This design was run with modified .lib files in place of the original ASAP7 PDK's. Gate delays, capacitances and power were changed (see the excerpt below), so these are not the results of the original ASAP7. The PDK's .lef, .gds and wire RC files are unchanged.

**src/rtl/pc_fetch_sequencer.sv**
```systemverilog
// Program counter owner and single-outstanding instruction fetch sequencer.
// Build macro DELAY_SLOT_EN selects delayed (branch delay slot) redirects.
module pc_fetch_sequencer #(
    parameter logic [31:0] RESET_VECTOR = 32'h0000_0000,
    parameter logic [31:0] EXC_VECTOR   = 32'h0000_0080
) (
    input  logic        clock,
    input  logic        reset_n,
    output logic        imem_req,
    output logic [31:0] imem_addr,
    input  logic        imem_ack,
    input  logic [31:0] imem_rdata,
    output logic        instr_valid,
    input  logic        instr_ready,
    output logic [31:0] instr,
    output logic [31:0] instr_pc,
    input  logic        redirect_valid,
    input  logic [31:0] redirect_target,
    input  logic        exc_req,
    output logic [31:0] epc,
    output logic [31:0] pc
);

    typedef enum logic [1:0] {
        ST_IDLE  = 2'd0,
        ST_REQ   = 2'd1,
        ST_HOLD  = 2'd2,
        ST_DRAIN = 2'd3
    } state_t;

    function automatic logic [31:0] word_align(input logic [31:0] addr);
        return addr & 32'hFFFF_FFFC;
    endfunction

    function automatic logic [31:0] next_seq(input logic [31:0] addr);
        return addr + 32'd4;
    endfunction

    state_t      state_r, state_s;
    logic [31:0] pc_r, pc_s;
    logic [31:0] instr_r, instr_s;
    logic [31:0] instr_pc_r, instr_pc_s;
    logic [31:0] epc_r, epc_s;
    logic        valid_r, valid_s;
    logic        req_r, req_s;

    logic        active_s;
    logic        exc_s;
    logic        redir_now_s;
    logic        event_s;
    logic        fetch_s;
    logic        accept_s;
    logic [31:0] redir_tgt_s;

`ifdef DELAY_SLOT_EN
    logic        pend_r, pend_s;
    logic [31:0] pend_tgt_r, pend_tgt_s;
    logic        slot_r, slot_s;
    logic        capture_s;
`endif

    // Event decode: exceptions outrank redirects; both are ignored in IDLE.
    always_comb begin
        active_s    = (state_r != ST_IDLE);
        exc_s       = exc_req && active_s;
        redir_tgt_s = word_align(redirect_target);
`ifdef DELAY_SLOT_EN
        capture_s   = redirect_valid && active_s && !exc_req;
        redir_now_s = 1'b0;
`else
        redir_now_s = redirect_valid && active_s && !exc_req;
`endif
        event_s     = exc_s || redir_now_s;
        fetch_s     = (state_r == ST_REQ) && imem_ack;
        accept_s    = (state_r == ST_HOLD) && instr_ready;
    end

    // State and datapath registers.
    always_ff @(posedge clock or negedge reset_n) begin
        if (!reset_n) begin
            state_r    <= ST_IDLE;
            pc_r       <= RESET_VECTOR;
            req_r      <= 1'b0;
            valid_r    <= 1'b0;
            instr_r    <= 32'h0000_0000;
            instr_pc_r <= 32'h0000_0000;
            epc_r      <= 32'h0000_0000;
`ifdef DELAY_SLOT_EN
            pend_r     <= 1'b0;
            pend_tgt_r <= 32'h0000_0000;
            slot_r     <= 1'b0;
`endif
        end else begin
            state_r    <= state_s;
            pc_r       <= pc_s;
            req_r      <= req_s;
            valid_r    <= valid_s;
            instr_r    <= instr_s;
            instr_pc_r <= instr_pc_s;
            epc_r      <= epc_s;
`ifdef DELAY_SLOT_EN
            pend_r     <= pend_s;
            pend_tgt_r <= pend_tgt_s;
            slot_r     <= slot_s;
`endif
        end
    end

    // Next-state selection; a request left outstanding by an event is drained.
    always_comb begin
        state_s = state_r;
        case (state_r)
            ST_IDLE: begin
                state_s = ST_REQ;
            end
            ST_REQ: begin
                if (event_s) begin
                    state_s = imem_ack ? ST_REQ : ST_DRAIN;
                end else if (imem_ack) begin
                    state_s = ST_HOLD;
                end else begin
                    state_s = ST_REQ;
                end
            end
            ST_HOLD: begin
                if (event_s || instr_ready) begin
                    state_s = ST_REQ;
                end else begin
                    state_s = ST_HOLD;
                end
            end
            ST_DRAIN: begin
                state_s = imem_ack ? ST_REQ : ST_DRAIN;
            end
            default: begin
                state_s = ST_IDLE;
            end
        endcase
    end

    // Output and datapath updates; imem_req is registered from the next state.
    always_comb begin
        pc_s       = pc_r;
        instr_s    = instr_r;
        instr_pc_s = instr_pc_r;
        epc_s      = epc_r;
        valid_s    = valid_r;
        req_s      = (state_s == ST_REQ) || (state_s == ST_DRAIN);
        if (exc_s) begin
            epc_s   = valid_r ? instr_pc_r : pc_r;
            pc_s    = EXC_VECTOR;
            valid_s = 1'b0;
        end else if (redir_now_s) begin
            pc_s    = redir_tgt_s;
            valid_s = 1'b0;
        end else if (fetch_s) begin
            instr_s    = imem_rdata;
            instr_pc_s = pc_r;
            valid_s    = 1'b1;
            pc_s       = next_seq(pc_r);
        end else if (accept_s) begin
            valid_s = 1'b0;
`ifdef DELAY_SLOT_EN
            // Accepting the delay slot applies the newest pending target.
            if (pend_r && slot_r) begin
                pc_s = capture_s ? redir_tgt_s : pend_tgt_r;
            end else begin
                pc_s = pc_r;
            end
`endif
        end else begin
            valid_s = valid_r;
        end
    end

`ifdef DELAY_SLOT_EN
    // Pending redirect bookkeeping; slot_r marks that the delay slot was fetched.
    always_comb begin
        pend_s     = pend_r;
        pend_tgt_s = pend_tgt_r;
        slot_s     = slot_r;
        if (exc_s) begin
            pend_s = 1'b0;
            slot_s = 1'b0;
        end else begin
            if (capture_s) begin
                pend_s     = 1'b1;
                pend_tgt_s = redir_tgt_s;
                slot_s     = pend_r ? slot_r : 1'b0;
            end else begin
                pend_s = pend_r;
            end
            if (fetch_s && (pend_r || capture_s)) begin
                slot_s = 1'b1;
            end else if (accept_s && pend_r && slot_r) begin
                pend_s = 1'b0;
                slot_s = 1'b0;
            end else begin
                pend_tgt_s = pend_tgt_s;
            end
        end
    end
`endif

    assign imem_req    = req_r;
    assign imem_addr   = pc_r;
    assign pc          = pc_r;
    assign instr_valid = valid_r;
    assign instr       = instr_r;
    assign instr_pc    = instr_pc_r;
    assign epc         = epc_r;

endmodule

```
**config.mk**
```make
export PLATFORM = asap7
export DESIGN_NAME = pc_fetch_sequencer
export DESIGN_NICKNAME = d
export VERILOG_FILES = /design/src/rtl/pc_fetch_sequencer.sv
export SDC_FILE = /design/constraint.sdc
export NUM_CORES = 1
export LEC_CHECK = 0
export BUFFER_PORTS_ARGS = -buffer_cell BUFx2_ASAP7_75t_R
export CAP_MARGIN = 0
export CORE_ASPECT_RATIO = 0.5
export CORE_MARGIN = 1.2
export CORE_UTILIZATION = 25
export CORNER = TC
export CTS_CLUSTER_DIAMETER = 20
export DETAILED_ROUTE_END_ITERATION = 16
export HOLD_SLACK_MARGIN = 15.0
export SLEW_MARGIN = 30
export SYNTH_ARGS = -nofsm -noshare
export SYNTH_HDL_FRONTEND = slang
export SYNTH_SLANG_ARGS = --single-unit
export TC_NLDM_LIB_FILES = /design/modified/asap7sc7p5t_AO_RVT_TT_nldm_211120.lib /design/modified/asap7sc7p5t_INVBUF_RVT_TT_nldm_220122.lib /design/modified/asap7sc7p5t_OA_RVT_TT_nldm_211120.lib /design/modified/asap7sc7p5t_SIMPLE_RVT_TT_nldm_211120.lib /design/modified/asap7sc7p5t_SEQ_RVT_TT_nldm_220123.lib
export TNS_END_PERCENT = 50
```
**constraint.sdc**
```tcl
# times in ps, capacitances in fF
create_clock -name clock -period 365 [get_ports clock]
set_input_delay 36.5 -clock clock [delete_from_list [all_inputs] [get_ports clock]]
set_output_delay 36.5 -clock clock [all_outputs]
set_load 0.5 [all_outputs]
```
**asap7_excerpts/config.mk**
```make
# Excerpt of asap7/config.mk
# A value set with ?= is a default, which the design's own settings replace.
export DONT_USE_CELLS          = *x1p*_ASAP7* *xp*_ASAP7*
export DONT_USE_CELLS          += SDF* ICG*
export PLACE_DENSITY ?= 0.60
export MIN_ROUTING_LAYER       ?= M2
export MIN_CLK_ROUTING_LAYER   ?= M4
export MAX_ROUTING_LAYER       ?= M7
```
**asap7_excerpts/tech.lef**
```lef
# Excerpt of asap7/lef/asap7_tech_1x_201209.lef
LAYER M2
  TYPE ROUTING ;
  DIRECTION HORIZONTAL ;
  WIDTH 0.018 ;
  PITCH 0.045 0.036 ;
END M2
LAYER M3
  TYPE ROUTING ;
  DIRECTION VERTICAL ;
  PITCH 0.036 ;
  WIDTH 0.018 ;
END M3
LAYER M4
  TYPE ROUTING ;
  DIRECTION HORIZONTAL ;
  PITCH 0.048 ;
  WIDTH 0.024 ;
END M4
LAYER M5
  TYPE ROUTING ;
  DIRECTION VERTICAL ;
  PITCH 0.048 ;
  WIDTH 0.024 ;
END M5
LAYER M6
  TYPE ROUTING ;
  DIRECTION HORIZONTAL ;
  PITCH 0.064 ;
  WIDTH 0.032 ;
END M6
LAYER M7
  TYPE ROUTING ;
  DIRECTION VERTICAL ;
  PITCH 0.064 ;
  WIDTH 0.032 ;
  TYPE ROUTING ;
  DIRECTION VERTICAL ;
END M7
# Excerpt of asap7/lef/asap7sc7p5t_28_R_1x_220121a.lef
SITE asap7sc7p5t
  CLASS CORE ;
  SIZE 0.054 BY 0.270 ;
END asap7sc7p5t
```
**asap7_excerpts/setRC.tcl**
```tcl
# Excerpt of asap7/setRC.tcl
# Resistance in kohm and capacitance in fF, per um of wire. Final timing uses extracted values instead.
set_layer_rc -layer M2 -resistance 4.62311E-02 -capacitance 1.84542E-01
set_layer_rc -layer M3 -resistance 3.63251E-02 -capacitance 1.53955E-01
set_layer_rc -layer M4 -resistance 2.03083E-02 -capacitance 1.89434E-01
set_layer_rc -layer M5 -resistance 1.93005E-02 -capacitance 1.71593E-01
set_layer_rc -layer M6 -resistance 1.18619E-02 -capacitance 1.76146E-01
set_layer_rc -layer M7 -resistance 1.25311E-02 -capacitance 1.47030E-01
set_wire_rc -signal -resistance 3.23151E-02 -capacitance 1.73323E-01
set_wire_rc -clock -resistance 5.13971E-02 -capacitance 1.44549E-01
```
**asap7_excerpts/modified/cells.lib**
```liberty
/* modified .lib (not the original values) */
/* An excerpt, not the whole library; the values are the modified ones that the flow read. It holds,
   for a selection of cell families, the type with the most instances after synthesis of the first
   run. Some cells of the worst setup path after layout of the first run are included. Delay tables
   are given for some arcs of that path, cut to the rows and columns near its slews and loads.
   Further tables are examples, with their first few index points only. All files have the units and
   conditions of the first. Everything else is left out. */
/* /design/modified/asap7sc7p5t_AO_RVT_TT_nldm_211120.lib (modified) */
library (asap7sc7p5t_AO_RVT_TT_nldm_211120) {
  delay_model : table_lookup;
  capacitive_load_unit (1,ff);
  leakage_power_unit : "1pW";
  time_unit : "1ps";
  voltage_unit : "1V";
  nom_voltage : 0.7;
  lu_table_template (delay_template_7x7_x1) {
    variable_1 : input_net_transition;
    variable_2 : total_output_net_capacitance;
  }
  power_lut_template (power_template_7x7_x1) {
    variable_1 : input_transition_time;
    variable_2 : total_output_net_capacitance;
  }
  cell (AO211x2_ASAP7_75t_R) {
    area : 0.23328;
    pin (Y) {
      direction : output;
      function : "(A1 * A2) + (B) + (C)";
      max_capacitance : 92.16;
      timing () {
        related_pin : "A1";
        timing_sense : positive_unate;
        timing_type : combinational;
        cell_rise (delay_template_7x7_x1) {
          index_1 ("40, 80");
          index_2 ("2.88, 5.76, 11.52");
          values ( \
            "49.4399, 57.2693, 71.4591", \
            "61.1819, 69.1079, 83.4028" \
          );
        }
      }
    }
    pin (A1) {
      direction : input;
      capacitance : 0.750861;
    }
    pin (A2) {
      direction : input;
      capacitance : 0.707484;
    }
    pin (B) {
      direction : input;
      capacitance : 0.680711;
    }
    pin (C) {
      direction : input;
      capacitance : 0.713691;
    }
  }
  cell (AO21x1_ASAP7_75t_R) {
    area : 0.08748;
    leakage_power () {
      value : 101.92;
    }
    pin (Y) {
      direction : output;
      function : "(A1 * A2) + (B)";
      max_capacitance : 46.08;
      internal_power () {
        related_pin : "B";
        when : "(!A1 * !A2)";
        rise_power (power_template_7x7_x1) {
          index_1 ("5, 10, 20");
          index_2 ("0.72, 1.44, 2.88");
          values ( \
            "0.0899541, 0.0935621, 0.0965161", \
            "0.0862517, 0.0896559, 0.0927184", \
            "0.082624, 0.0854931, 0.0893578" \
          );
        }
      }
    }
    pin (A1) {
      direction : input;
      capacitance : 0.461501;
    }
    pin (A2) {
      direction : input;
      capacitance : 0.473117;
    }
    pin (B) {
      direction : input;
      capacitance : 0.473712;
    }
  }
}
/* /design/modified/asap7sc7p5t_INVBUF_RVT_TT_nldm_220122.lib (modified) */
library (asap7sc7p5t_INVBUF_RVT_TT_nldm_211120) {
  lu_table_template (delay_template_7x7_x1) {
    variable_1 : input_net_transition;
    variable_2 : total_output_net_capacitance;
  }
  power_lut_template (power_template_7x7_x1) {
    variable_1 : input_transition_time;
    variable_2 : total_output_net_capacitance;
  }
  cell (BUFx2_ASAP7_75t_R) {
    area : 0.0729;
    leakage_power () {
      value : 132.333;
    }
    pin (Y) {
      direction : output;
      function : "A";
      max_capacitance : 92.16;
      internal_power () {
        related_pin : "A";
        rise_power (power_template_7x7_x1) {
          index_1 ("5, 10");
          index_2 ("1.44, 2.88");
          values ( \
            "0.10949, 0.114726", \
            "0.107193, 0.111994" \
          );
        }
      }
    }
    pin (A) {
      direction : input;
      capacitance : 0.443452;
    }
  }
  cell (BUFx3_ASAP7_75t_R) {
    area : 0.08748;
    pin (Y) {
      direction : output;
      function : "A";
      max_capacitance : 92.16;
      timing () {
        related_pin : "A";
        timing_sense : positive_unate;
        timing_type : combinational;
        cell_rise (delay_template_7x7_x1) {
          index_1 ("40, 80, 160");
          index_2 ("11.52, 23.04");
          values ( \
            "29.3664, 40.5725", \
            "34.6478, 45.8747", \
            "41.8193, 53.0076" \
          );
        }
      }
    }
    pin (A) {
      direction : input;
      capacitance : 0.52256;
    }
  }
  cell (BUFx6f_ASAP7_75t_R) {
    area : 0.1458;
    pin (Y) {
      direction : output;
      function : "A";
      max_capacitance : 184.32;
      timing () {
        related_pin : "A";
        timing_sense : positive_unate;
        timing_type : combinational;
        cell_rise (delay_template_7x7_x1) {
          index_1 ("5, 10, 20");
          index_2 ("23.04, 46.08, 92.16, 184.32");
          values ( \
            "21.3964, 32.7247, 55.2493, 100.227", \
            "22.6604, 33.9957, 56.5288, 101.504", \
            "25.0482, 36.3217, 58.8115, 103.793" \
          );
        }
      }
    }
    pin (A) {
      direction : input;
      capacitance : 0.998382;
    }
  }
  cell (INVx1_ASAP7_75t_R) {
    area : 0.04374;
    leakage_power () {
      value : 48.0893;
    }
    pin (Y) {
      direction : output;
      function : "!A";
      max_capacitance : 46.08;
      timing () {
        related_pin : "A";
        timing_sense : negative_unate;
        timing_type : combinational;
        cell_rise (delay_template_7x7_x1) {
          index_1 ("5, 10, 20");
          index_2 ("0.72, 1.44");
          values ( \
            "6.56179, 9.34919", \
            "8.26439, 11.0351", \
            "11.0135, 14.5052" \
          );
        }
      }
    }
    pin (A) {
      direction : input;
      capacitance : 0.533138;
    }
  }
}
/* /design/modified/asap7sc7p5t_OA_RVT_TT_nldm_211120.lib (modified) */
library (asap7sc7p5t_OA_RVT_TT_nldm_211120) {
  lu_table_template (delay_template_7x7_x1) {
    variable_1 : input_net_transition;
    variable_2 : total_output_net_capacitance;
  }
  cell (OA21x2_ASAP7_75t_R) {
    area : 0.10206;
    leakage_power () {
      value : 135.145;
    }
    pin (Y) {
      direction : output;
      function : "(A1 * B) + (A2 * B)";
      max_capacitance : 92.16;
      timing () {
        related_pin : "A2";
        timing_sense : positive_unate;
        timing_type : combinational;
        cell_rise (delay_template_7x7_x1) {
          index_1 ("40, 80, 160");
          index_2 ("1.44, 2.88");
          values ( \
            "31.0671, 34.9004", \
            "38.2723, 42.1349", \
            "47.9383, 52.0157" \
          );
        }
      }
    }
    pin (A1) {
      direction : input;
      capacitance : 0.587965;
    }
    pin (A2) {
      direction : input;
      capacitance : 0.619984;
    }
    pin (B) {
      direction : input;
      capacitance : 0.607013;
    }
  }
}
/* /design/modified/asap7sc7p5t_SIMPLE_RVT_TT_nldm_211120.lib (modified) */
library (asap7sc7p5t_SIMPLE_RVT_TT_nldm_211120) {
  lu_table_template (delay_template_7x7_x1) {
    variable_1 : input_net_transition;
    variable_2 : total_output_net_capacitance;
  }
  cell (AND2x2_ASAP7_75t_R) {
    area : 0.08748;
    leakage_power () {
      value : 184.237;
    }
    pin (Y) {
      direction : output;
      function : "(A * B)";
      max_capacitance : 92.16;
    }
    pin (A) {
      direction : input;
      capacitance : 0.41566;
    }
    pin (B) {
      direction : input;
      capacitance : 0.452637;
    }
  }
  cell (AND3x1_ASAP7_75t_R) {
    area : 0.08748;
    pin (Y) {
      direction : output;
      function : "(A * B * C)";
      max_capacitance : 46.08;
      timing () {
        related_pin : "C";
        timing_sense : positive_unate;
        timing_type : combinational;
        cell_rise (delay_template_7x7_x1) {
          index_1 ("20, 40, 80");
          index_2 ("1.44, 2.88");
          values ( \
            "24.7077, 30.0575", \
            "27.1923, 32.6224", \
            "30.9478, 36.4789" \
          );
        }
      }
    }
    pin (A) {
      direction : input;
      capacitance : 0.507189;
    }
    pin (B) {
      direction : input;
      capacitance : 0.475593;
    }
    pin (C) {
      direction : input;
      capacitance : 0.474969;
    }
  }
  cell (NAND2x1_ASAP7_75t_R) {
    area : 0.08748;
    leakage_power () {
      value : 78.4625;
    }
    pin (Y) {
      direction : output;
      function : "(!A) + (!B)";
      max_capacitance : 46.08;
      timing () {
        related_pin : "A";
        timing_sense : negative_unate;
        timing_type : combinational;
        cell_rise (delay_template_7x7_x1) {
          index_1 ("5, 10, 20");
          index_2 ("0.72, 1.44, 2.88");
          values ( \
            "8.30168, 10.673, 15.2982", \
            "9.674, 12.1232, 16.733", \
            "12.6006, 15.0036, 19.6705" \
          );
        }
      }
    }
    pin (A) {
      direction : input;
      capacitance : 0.92087;
    }
    pin (B) {
      direction : input;
      capacitance : 0.921008;
    }
  }
  cell (NOR2x1_ASAP7_75t_R) {
    area : 0.08748;
    leakage_power () {
      value : 93.5516;
    }
    pin (Y) {
      direction : output;
      function : "(!A * !B)";
      max_capacitance : 46.08;
      timing () {
        related_pin : "A";
        timing_sense : negative_unate;
        timing_type : combinational;
        cell_rise (delay_template_7x7_x1) {
          index_1 ("5, 10");
          index_2 ("0.72, 1.44, 2.88");
          values ( \
            "10.2557, 13.356, 19.4637", \
            "11.9173, 15.042, 21.1814" \
          );
        }
      }
    }
    pin (A) {
      direction : input;
      capacitance : 0.851156;
    }
    pin (B) {
      direction : input;
      capacitance : 0.864603;
    }
  }
  cell (OR3x1_ASAP7_75t_R) {
    area : 0.08748;
    leakage_power () {
      value : 84.9564;
    }
    pin (Y) {
      direction : output;
      function : "(A) + (B) + (C)";
      max_capacitance : 46.08;
      timing () {
        related_pin : "A";
        timing_sense : positive_unate;
        timing_type : combinational;
        cell_rise (delay_template_7x7_x1) {
          index_1 ("5, 10, 20");
          index_2 ("0.72, 1.44, 2.88");
          values ( \
            "10.6438, 13.092, 17.7446", \
            "11.9843, 14.4279, 19.0878", \
            "14.2843, 16.7338, 21.3989" \
          );
        }
      }
    }
    pin (A) {
      direction : input;
      capacitance : 0.556018;
    }
    pin (B) {
      direction : input;
      capacitance : 0.519878;
    }
    pin (C) {
      direction : input;
      capacitance : 0.520147;
    }
  }
  cell (TIEHIx1_ASAP7_75t_R) {
    area : 0.04374;
    leakage_power () {
      value : 0.903138;
    }
    pin (H) {
      direction : output;
      function : "1";
    }
  }
  cell (XNOR2x2_ASAP7_75t_R) {
    area : 0.16038;
    leakage_power () {
      value : 319.325;
    }
    pin (Y) {
      direction : output;
      function : "(A * B) + (!A * !B)";
      max_capacitance : 92.16;
      timing () {
        related_pin : "A";
        timing_sense : positive_unate;
        timing_type : combinational;
        when : "B";
        cell_rise (delay_template_7x7_x1) {
          index_1 ("5, 10, 20");
          index_2 ("1.44, 2.88");
          values ( \
            "23.2379, 27.1596", \
            "24.4631, 28.3843", \
            "26.8487, 30.757" \
          );
        }
      }
    }
    pin (A) {
      direction : input;
      capacitance : 0.982382;
    }
    pin (B) {
      direction : input;
      capacitance : 0.949751;
    }
  }
}
/* /design/modified/asap7sc7p5t_SEQ_RVT_TT_nldm_220123.lib (modified) */
library (asap7sc7p5t_SEQ_RVT_TT_nldm_220123) {
  lu_table_template (delay_template_7x7) {
    variable_1 : input_net_transition;
    variable_2 : total_output_net_capacitance;
  }
  power_lut_template (passive_power_template_7x1) {
    variable_1 : input_transition_time;
  }
  cell (DFFASRHQNx1_ASAP7_75t_R) {
    area : 0.37908;
    leakage_power () {
      value : 187.561;
    }
    pin (QN) {
      direction : output;
      function : "IQN";
      max_capacitance : 46.08;
      timing () {
        related_pin : "CLK";
        timing_sense : non_unate;
        timing_type : rising_edge;
        cell_rise (delay_template_7x7) {
          index_1 ("5, 10");
          index_2 ("2.88, 5.76");
          values ( \
            "70.8517, 86.2285", \
            "72.7361, 88.1139" \
          );
        }
      }
    }
    pin (CLK) {
      direction : input;
      capacitance : 0.361061;
      internal_power () {
        when : "(!D * !RESETN * !SETN * !QN)";
        rise_power (passive_power_template_7x1) {
          index_1 ("5, 10");
          values ( \
            "0.218951, 0.216569" \
          );
        }
      }
    }
    pin (D) {
      direction : input;
      capacitance : 0.43811;
    }
    pin (RESETN) {
      direction : input;
      capacitance : 0.577036;
    }
    pin (SETN) {
      direction : input;
      capacitance : 0.841971;
    }
    ff (IQN,IQNN) {
      clear : "!SETN";
      clocked_on : "CLK";
      next_state : "!D";
      preset : "!RESETN";
    }
  }
}
```
The following results are with the modified .lib, not the original.
[Word level (Yosys, flattened, before mapping)]
Cells that the tools add are included.
Storage, ports and cells
  flip-flop bits (word level): 132
  bits of input ports: 70
  logic and storage cells: 42
Cells by class
  add/subtract/negate cells: 1
  eq/ne operators: 5
  mux-type cells: 13
  bitwise gates (word level): 2
  reductions and logical operators: 14
Operator list (count)
  32-bit two-way mux: 4
  32-bit by 3-bit adder with 32-bit output (second input constant): 1
  2-bit two-way mux: 4
  2-bit one-hot mux with 4 select lines: 1
  2-bit equality test (second input constant): 3
  1-bit logical AND: 5
  2-bit by 1-bit equality test with 1-bit output (second input constant): 2
  1-bit two-way mux: 4
  4-bit nonzero test: 1
  1-bit logical OR: 3
  3-bit AND reduction: 1
  3-bit nonzero test: 1
  2-bit logical NOT: 1
  1-bit inverter: 2
  2-bit nonzero test: 1
  1-bit logical NOT: 1

[Logic depth before layout (Yosys ltp)]
Gate-level depths: netlist of the first run.
  word-level depth: 9
  depth in mapped cells: 9
  depth with buffers taken out: 5

[Least setup slack after synthesis of the first run]
Ideal clock, no wire load.
  path kind: reg-to-reg
  start: register pc_r[8] (netlist: imem_addr[8])
  end: register pc_r[18] (netlist: imem_addr[18])
  setup time: 7.8 ps
  data arrival time: 275.8 ps
  path slack: 81.4 ps
  cell stages (with the launch flop): 7
  path buffers: 1
  clock period less this slack: 283.6 ps
  cell sequence: DFFASRHQNx1 -> OR4x1 -> OR4x1 -> OR3x1 -> OA211x2 -> AO221x1 -> BUFx3
On the way
  word-level cells in the longest chain between the ends: 4
Ends and longest elaborated chain
  from (decl): line 40  | logic [31:0] pc_r, pc_s;
  from (signal assigned): line 95  | pc_r <= pc_s;
  32-bit by 3-bit adder with 32-bit output: line 36  | return addr + 32'd4;
  32-bit two-way mux: line 156  | end else if (fetch_s) begin
  32-bit two-way mux: line 153  | end else if (redir_now_s) begin
  32-bit two-way mux: line 149  | if (exc_s) begin
No other way between the ends. The select of a mux whose other input is x is not followed.
A chain may end at the register's enable or synchronous reset.

[Worst setup path after layout of the first run]
  start: register state_r[1]
  end: register instr_pc_r[28] (netlist: instr_pc[28])
On the way
  word-level cells in the longest chain between the ends: 5
  elaborated cells between the ends (all ways): 9
  classes of those cells: eq/ne (1); bitwise (2); reduce/logical (6)
Ends and longest elaborated chain
  from (decl): line 39  | state_t state_r, state_s;
  from (signal assigned): line 94  | state_r <= state_s;
  2-bit nonzero test: line 64  | active_s = (state_r != ST_IDLE);
  1-bit logical AND (2 in series): line 71  | redir_now_s = redirect_valid && active_s && !exc_req;
  1-bit inverter (no source line)
  3-bit AND reduction (no source line) *
  to (signal assigned): line 99  | instr_pc_r <= instr_pc_s;
  to (decl): line 42  | logic [31:0] instr_pc_r, instr_pc_s;
Mark *: on every way between the ends. The rest lies on a longest branch, timed or not.

[Use of the excerpt's cells after synthesis of the first run]
Cells by type
  INVx1: count 131, area 5.730 um2
  DFFASRHQNx1: count 125, area 47.385 um2
  BUFx2: count 89, area 6.488 um2
  AO21x1: count 82, area 7.173 um2
  NAND2x1: count 68, area 5.949 um2
  OA21x2: count 44, area 4.491 um2
  AND2x2: count 36, area 3.149 um2
  OR3x1: count 19, area 1.662 um2
  AND3x1: count 9, area 0.787 um2
  BUFx6f: count 5, area 0.729 um2
  NOR2x1: count 5, area 0.437 um2
  XNOR2x2: count 3, area 0.481 um2
  BUFx3: count 3, area 0.262 um2
  AO211x2: count 1, area 0.233 um2
  TIEHIx1: count 1, area 0.044 um2
  types not in the excerpt (24): count 118, area 14.493 um2
  total: count 739, area 99.494 um2

[Worst setup path after layout of the first run, arc by arc]
With extracted wires. A load is pins plus wire; the timer also models wire resistance, so a delay can differ from the table's value at that load.
Launch
  path kind: reg-to-reg
  clock arrival at the launching flip-flop: 52.3 ps
Arc by arc
  DFFASRHQNx1: timing arc CLK->QN, edge in and out rise->rise, input wire delay 0.0 ps, input slew 7.9 ps, output load 4.64 fF, cell delay 81.1 ps, arrival at the output 133.4 ps
  AO211x2: timing arc A1->Y, edge in and out rise->rise, input wire delay 0.4 ps, input slew 61.4 ps, output load 7.13 fF, cell delay 66.7 ps, arrival at the output 200.5 ps
  AND3x1: timing arc C->Y, edge in and out rise->rise, input wire delay 0.7 ps, input slew 45.9 ps, output load 1.64 fF, cell delay 28.4 ps, arrival at the output 229.7 ps
  BUFx6f: timing arc A->Y, edge in and out rise->rise, input wire delay 0.1 ps, input slew 18.0 ps, output load 52.46 fF, cell delay 30.5 ps, arrival at the output 260.2 ps
  BUFx3: timing arc A->Y, edge in and out rise->rise, input wire delay 17.1 ps, input slew 83.9 ps, output load 17.04 fF, cell delay 38.3 ps, arrival at the output 315.6 ps
  OA21x2: timing arc A2->Y, edge in and out rise->rise, input wire delay 4.3 ps, input slew 45.3 ps, output load 1.00 fF, cell delay 30.8 ps, arrival at the output 350.7 ps
At the end point
  data arrival time: 350.9 ps
  data required time: 394.9 ps
  path slack: 44.0 ps

The following results are with the modified .lib, not the original.
==> summary.md, run 1 <==
| Metric | Value |
|---|---|
| Worst Setup End Kind | register |
| Ratio of cells with drive above 1 in the final layout | 39.51% |
| Most common library cells after synthesis | INVx1, DFFASRHQNx1, BUFx2 |
| Status | finished clean |
| Actual slew at the worst max-slew pin | 171.6 ps |
| Crit share post-route | 87.93% |
| Max cap viols | 0 |
| Placed cells | 1132 |
| HP Class | in -> reg |
| Vias in the first global route | 7471 |
| Worst vdd ir | 2628 uV |
| Worst-case clock skew | 5.101 ps |
| N_diodes | 0 |
| Setup TNS Final | 0 ps |
| Clock Path Buffers | 2 |
| First-pass GRT wire length | 4.041 mm |
| Commonest register cell after synthesis | DFFASRHQNx1 |
| Fin crit period | 321.0 ps |
| Netlist cell types | 39 |
| Part of the power in combinational logic | 25.9% |
| Req. time, crit path | 395 ps |
| Slowest cell delay on critical path | 81 ps |
| Net Sw Power | 0.3470 mW |
| Routability Congestion | 0.5373 |
| Drt via density | 6.768 |
| Worst-path cell chain | AO211x2 -> AND3x1 -> BUFx6f -> BUFx3 -> OA21x2 |
| Crit Path Category | reg -> reg |
| CTS buffer count | 17 |
| # DRC | 0 |
| Iter 0 DRT Violations | 156 |
| Yosys top cell area share | 47.63% |
| Most frequent cell after synthesis | INVx1 |
| Io pins | 232 |
| Placed cell area | 118.4 um2 |
| Worst path bufs/invs | 2 |
| Mean Syn Cell Area | 0.1346 um2 |
| Synth Cell Area | 99.49 um2 |
| WHS | 16.81 ps |
| Core Area | 387.4 um2 |
| RSZ-0062 raised after global routing | false |
| Clock network fraction of design power | 38.0% |
| Crit path max fanout | 70 |
| Die Width | 30.61 um |
| Pwr dens | 8115 mW/mm2 |
| Max frequency | 3.116 GHz |
| Final WL | 2.703 mm |
| Setup violators final | 0 |
| Fin util | 32.68% |
| Startpoint Class | register |
| Die area | 505.3 um2 |
| Clock tree root driver cell | BUFx8 |
| GRT overflow | 0 |
| Post-detail-place hpwl | 2.019 mm |
| Leakage power total | 80.34 nW |
| Clk sinks | 125 |
| Pin count of the biggest net entering global routing | 71 |
| DRT Pass-1 Iters | 4 |
| Synthesized flop and latch total | 125 |
| Synth warn | 1 |
| Asr flop ratio synth | 100.0% |
| Vias | 7993 |
| Top cells by area, synth | DFFASRHQNx1, AO21x1, BUFx2 |
| Initial Util | 25.68% |
| H-tree depth | 4 |
| IO Port Bufs | 221 |
| CTS tree | built |
| Floorplan row count | 51 |
| Largest delay share family, worst path | compound AO/OA/AOI/OAI gates |
| Fin nets | 1113 |
| Non-Filler Cell Area, Final | 126.6 um2 |
| ANT nets after route | 0 |
| Die Height | 16.51 um |
| Post-CTS resize count | 0 |
| CP max-delay cell | DFFASRHQNx1 |
| Detailed-route wire length per cell | 2.289 um |
| Worst-Skew Late Latency | 52 ps |
| Seq/Total Area, Yosys | 47.63% |
| Slew headroom | 46.36% |
| Slew Viols, Final | 0 |
| Internal | 0.6805 mW |
| Switch share | 33.77% |
| Worst-path clk slew | 8 ps |
| Sequential Power Share | 36.1% |
| Post-synth top area cell | DFFASRHQNx1 |
| Post-synthesis instance total | 739 |
| Fin cells | 1181 |
| Worst Path Arrival | 351 ps |
| All-Layer GR Usage | 6.406% |
| Endpoints failing hold | 0 |
| Area growth syn-to-layout | 27.26% |
[logic make-up after synthesis]
group                  synth area share (%)
buffers and inverters                 13.83
AO/OA/AOI/OAI                         21.86
AND/OR/NAND/NOR                       15.75
flip-flops                            47.63
XOR/XNOR                             0.8353
other                               0.08792
[area by class of cell]
cell class,count,area (um2)
Clock inverter,5,0.3645
Multi-Input combinational cell,380,38.26
Timing Repair Buffer,254,18.88
Clock buffer,24,6.371
Fill cell,1823,260.8
Inverter,132,5.803
Tie cell,133,5.817
Sequential cell,125,47.39
Tap cell,128,3.732
[final timing paths]
check | start | endpoint | slack, ps | cells after the start
setup / recovery | state_r[1] | instr_pc[28] | 44 | 5
max in group asynchronous | reset_n | epc[21] | 263 | 4
hold / removal | imem_rdata[6] | instr[6] | 17 | 3
min in group asynchronous | reset_n | imem_addr[31] | 19 | 3
hold reg to reg | imem_addr[19] | instr_pc[19] | 72 | 2
setup reg to reg | state_r[1] | instr_pc[28] | 44 | 5
[state kept, by name, summed over array words and instances, names as in the netlist]
register / count
epc: 30
imem_addr: 30
instr: 32
instr_pc: 30
instr_valid: 1
state_r: 2
[worst register-to-register path, stage by stage (launching register included)]
cell	delay (ps)
DFFASRHQNx1	81
AO211x2	67
AND3x1	29
BUFx6f	31
BUFx3	55
OA21x2	35
[power by group through the flow]
stage               registers, mW  logic [mW]  clock network (mW)
floorplan                   0.362       0.182                   0
finish                      0.371       0.266               0.391
global placement            0.372       0.264                   0
CTS                         0.371       0.269               0.398
detailed placement          0.373       0.265                   0
global route                0.375       0.287               0.414
[metrics by stage]
stage	setup WS (ps)	total power, mW
CTS	53.11	1.037
finish	44.04	1.027
global placement	60.68	0.6359
floorplan	81.39	0.5442
global route	34.73	1.075
detailed placement	59.10	0.6386
[repair_timing]
| action | in CTS | in global routing |
|---|---|---|
| setup buffers | 0 | 0 |
| endpoints found under the hold margin | 59 | 7 |
| setup endpoints to repair | 0 | 0 |
| hold buffers | 13 | 7 |
[routing by layer]
| layer | global-route usage, % | wire length, um | share of wire [%] | up-vias |
|---|---|---|---|---|
| M6 | 0 | 0 | 0 | 0 |
| M2 | 12.02 | 866 | 32 | 4361 |
| M4 | 1.830 | 177 | 6.5 | 241 |
| M7 | 0 | 0 | 0 | - |
| M3 | 14.24 | 1417 | 52 | 546 |
| M5 | 3.071 | 241 | 8.9 | 0 |
| M1 | - | - | - | 2845 |
[layout by cell type (no fill, tap or decap), types with 3 or more instances in the layout]
cell type    netlist  layout
BUFx2             89     244
INVx1            131     130
DFFASRHQNx1      125     125
TIEHIx1            1     125
AO21x1            82      82
NAND2x1           68      68
OA21x2            44      44
AND2x2            36      36
OA211x2           36      36
OR3x1             19      19
BUFx16f            0      17
AO32x1            11      11
OAI21x1           10      10
OR4x1             10      10
BUFx3              3      10
AND3x1             9       9
TIELOx1            1       8
AND4x1             7       7
AO221x1            7       7
OR5x1              5       5
NOR2x1             5       5
AO222x2            5       5
INVx2              1       4
AOI21x1            4       4
AO22x1             4       4
BUFx8              0       4
NOR3x1             3       3
XNOR2x2            3       3
BUFx6f             5       3
(Power assumes the default switching activity.)
==> run 2: changes to the inputs <==
CTS_BUF_LIST = BUFx8_ASAP7_75t_R   (was unset)
The following results are with the modified .lib, not the original.
==> summary.md, run 2 (synthesis gave the netlist of run 1 again) <==
| Metric | Value |
|---|---|
| Initial Util | 25.68% |
| Final WL | 2.677 mm |
| Internal | 0.5694 mW |
| Die Width | 30.61 um |
| DR WL M3 | 1.397 mm |
| Post-CTS resize count | 0 |
| Post-detail-place hpwl | 2.019 mm |
| Routability Congestion | 0.5373 |
| First-pass GRT wire length | 4.019 mm |
| Status | finished clean |
| CTS tree | built |
| Multi-input logic area | 38.26 um2 |
| Area growth syn-to-layout | 23.27% |
| Detailed-route wire length per cell | 2.302 um |
| Worst Setup End Kind | register |
| Crit path max fanout | 70 |
| Max frequency | 3.098 GHz |
| Io pins | 232 |
| Leakage power total | 74.39 nW |
| Non-Filler Cell Area, Final | 122.6 um2 |
| Worst-path clk slew | 11 ps |
| Vias in the first global route | 7378 |
| Worst-path cell chain | AO211x2 -> AND3x1 -> BUFx6f -> BUFx3 -> OA21x2 |
| Total of fill cells in the finished design | 1843 |
| N_diodes | 0 |
| Fin nets | 1095 |
| Pwr dens | 7246 mW/mm2 |
| Actual slew at the worst max-slew pin | 173.4 ps |
| Switch share | 35.92% |
| Net Sw Power | 0.3192 mW |
| Vias | 7899 |
| ANT nets after route | 0 |
| Iter 0 DRT Violations | 162 |
| HP Class | in -> reg |
| Drt via density | 6.792 |
| Part of the power in combinational logic | 29.6% |
| R2R setup slack | 42 ps |
| Fin crit period | 322.8 ps |
| Sequential Area | 47.39 um2 |
| Final setup margin | 42.17 ps |
| Setup TNS Final | 0 ps |
| Commonest non-fill, non-tap cells in the layout | BUFx2, INVx1, DFFASRHQNx1, TIEHIx1, AO21x1 |
| Slowest cell delay on critical path | 82 ps |
| Setup bufs post-CTS | 0 |
| CP max-delay cell | DFFASRHQNx1 |
| Place WS | 59.10 ps |
| Sequential Power Share | 41.6% |
| Worst vdd ir | 2327 uV |
| # DRC | 0 |
| M2 WL | 858 um |
| M4 WL | 177 um |
| GRT overflow | 0 |
| RSZ-0062 raised after global routing | false |
| Clk sinks | 125 |
| Most common cell after layout, fill and taps aside | BUFx2 |
| Crit Path Category | reg -> reg |
| Endpoints failing hold | 0 |
| Die area | 505.3 um2 |
| Die Height | 16.51 um |
| Max FFs per register | 32 |
| DRT Pass-1 Iters | 4 |
| Ratio of cells with drive above 1 in the final layout | 38.16% |
| All-Layer GR Usage | 6.386% |
| Max cap viols | 0 |
| Clock Path Buffers | 2 |
| Slew headroom | 45.81% |
| Startpoint Class | register |
| Slew Viols, Final | 0 |
| Floorplan row count | 51 |
| Pin count of the biggest net entering global routing | 71 |
| Worst Path Arrival | 346 ps |
| Worst-case clock skew | 3.023 ps |
| Setup violators final | 0 |
| Crit share post-route | 88.45% |
| Worst-Skew Late Latency | 43 ps |
| Clock tree root driver cell | BUFx8 |
| Clock network fraction of design power | 28.8% |
| Placed cell area | 118.4 um2 |
| Req. time, crit path | 388 ps |
| IO Port Bufs | 221 |
| CTS buffer count | 17 |
| Core Area | 387.4 um2 |
| H-tree depth | 4 |
-- run 2: cell types whose count changed in the layout (fill, tap and decap cells not counted) --
cell,change
BUFx16f,-17
BUFx2,-21
BUFx8,+16
INVx1,+3
INVx4,+1
-- run 2: area by class of cell --
type,count,area share [%]
inverters,132,4.731
multi-input cells,380,31.19
tie cells,133,4.743
clock inverters,9,0.4755
well taps,128,3.043
repair buffers,236,14.32
clock buffers,20,2.853
flip-flops and latches,125,38.64
-- run 2: power groups by stage --
| stage | Combinational (mW) | Clock [mW] | Sequential [mW] |
|---|---|---|---|
| finish | 0.263 | 0.256 | 0.369 |
| global route | 0.284 | 0.278 | 0.374 |
| CTS | 0.267 | 0.263 | 0.370 |
| detailed placement | 0.265 | 0 | 0.373 |
| global placement | 0.264 | 0 | 0.372 |
| floorplan | 0.182 | 0 | 0.362 |
-- run 2: metrics by stage --
step / hold WS [ps] / util (%) / power [mW] / std cells
after floorplan: 13.43 / - / 0.5442 / 870
after global placement: 54.84 / 30.57 / 0.6359 / 1132
after detailed placement: 54.08 / 30.57 / 0.6386 / 1132
after CTS: 17.04 / 31.64 / 0.8994 / 1162
after global routing: 15.43 / 31.66 / 0.9356 / 1163
final: 18.67 / 31.66 / 0.8887 / 1163
-- run 2: what timing repair did --
action / CTS / global route
hold buffers: 1 / 1
endpoints found under the hold margin: 7 / 2
endpoints found under the setup margin: 0 / 0
-- run 2: worst paths after layout --
check | from | to | cells past startpoint
worst max-delay path | state_r[1] | instr_pc[28] | 5
worst min-delay path | redirect_target[13] | imem_addr[13] | 2
worst max register to register | state_r[1] | instr_pc[28] | 5
worst min register to register | imem_addr[19] | instr_pc[19] | 2
max in group asynchronous | reset_n | instr[20] | 4
min in group asynchronous | reset_n | instr_pc[31] | 3
-- run 2: critical path: cells and delay by family (launching register included) --
kind                   cells  cell delay, ps
and+or+nand+nor            1              29
DFF                        1              82
buffers and inverters      2              66
AOI/OAI and AO/OA          2              98
-- run 2: metal layers --
layer	global-route usage (%)	vias to the layer above	share of wire, %
M1	-	2809	-
M2	11.95	4311	32
M3	14.21	543	52
M4	1.822	236	6.6
M5	3.087	0	9.0
M6	0	0	0
M7	0	-	0
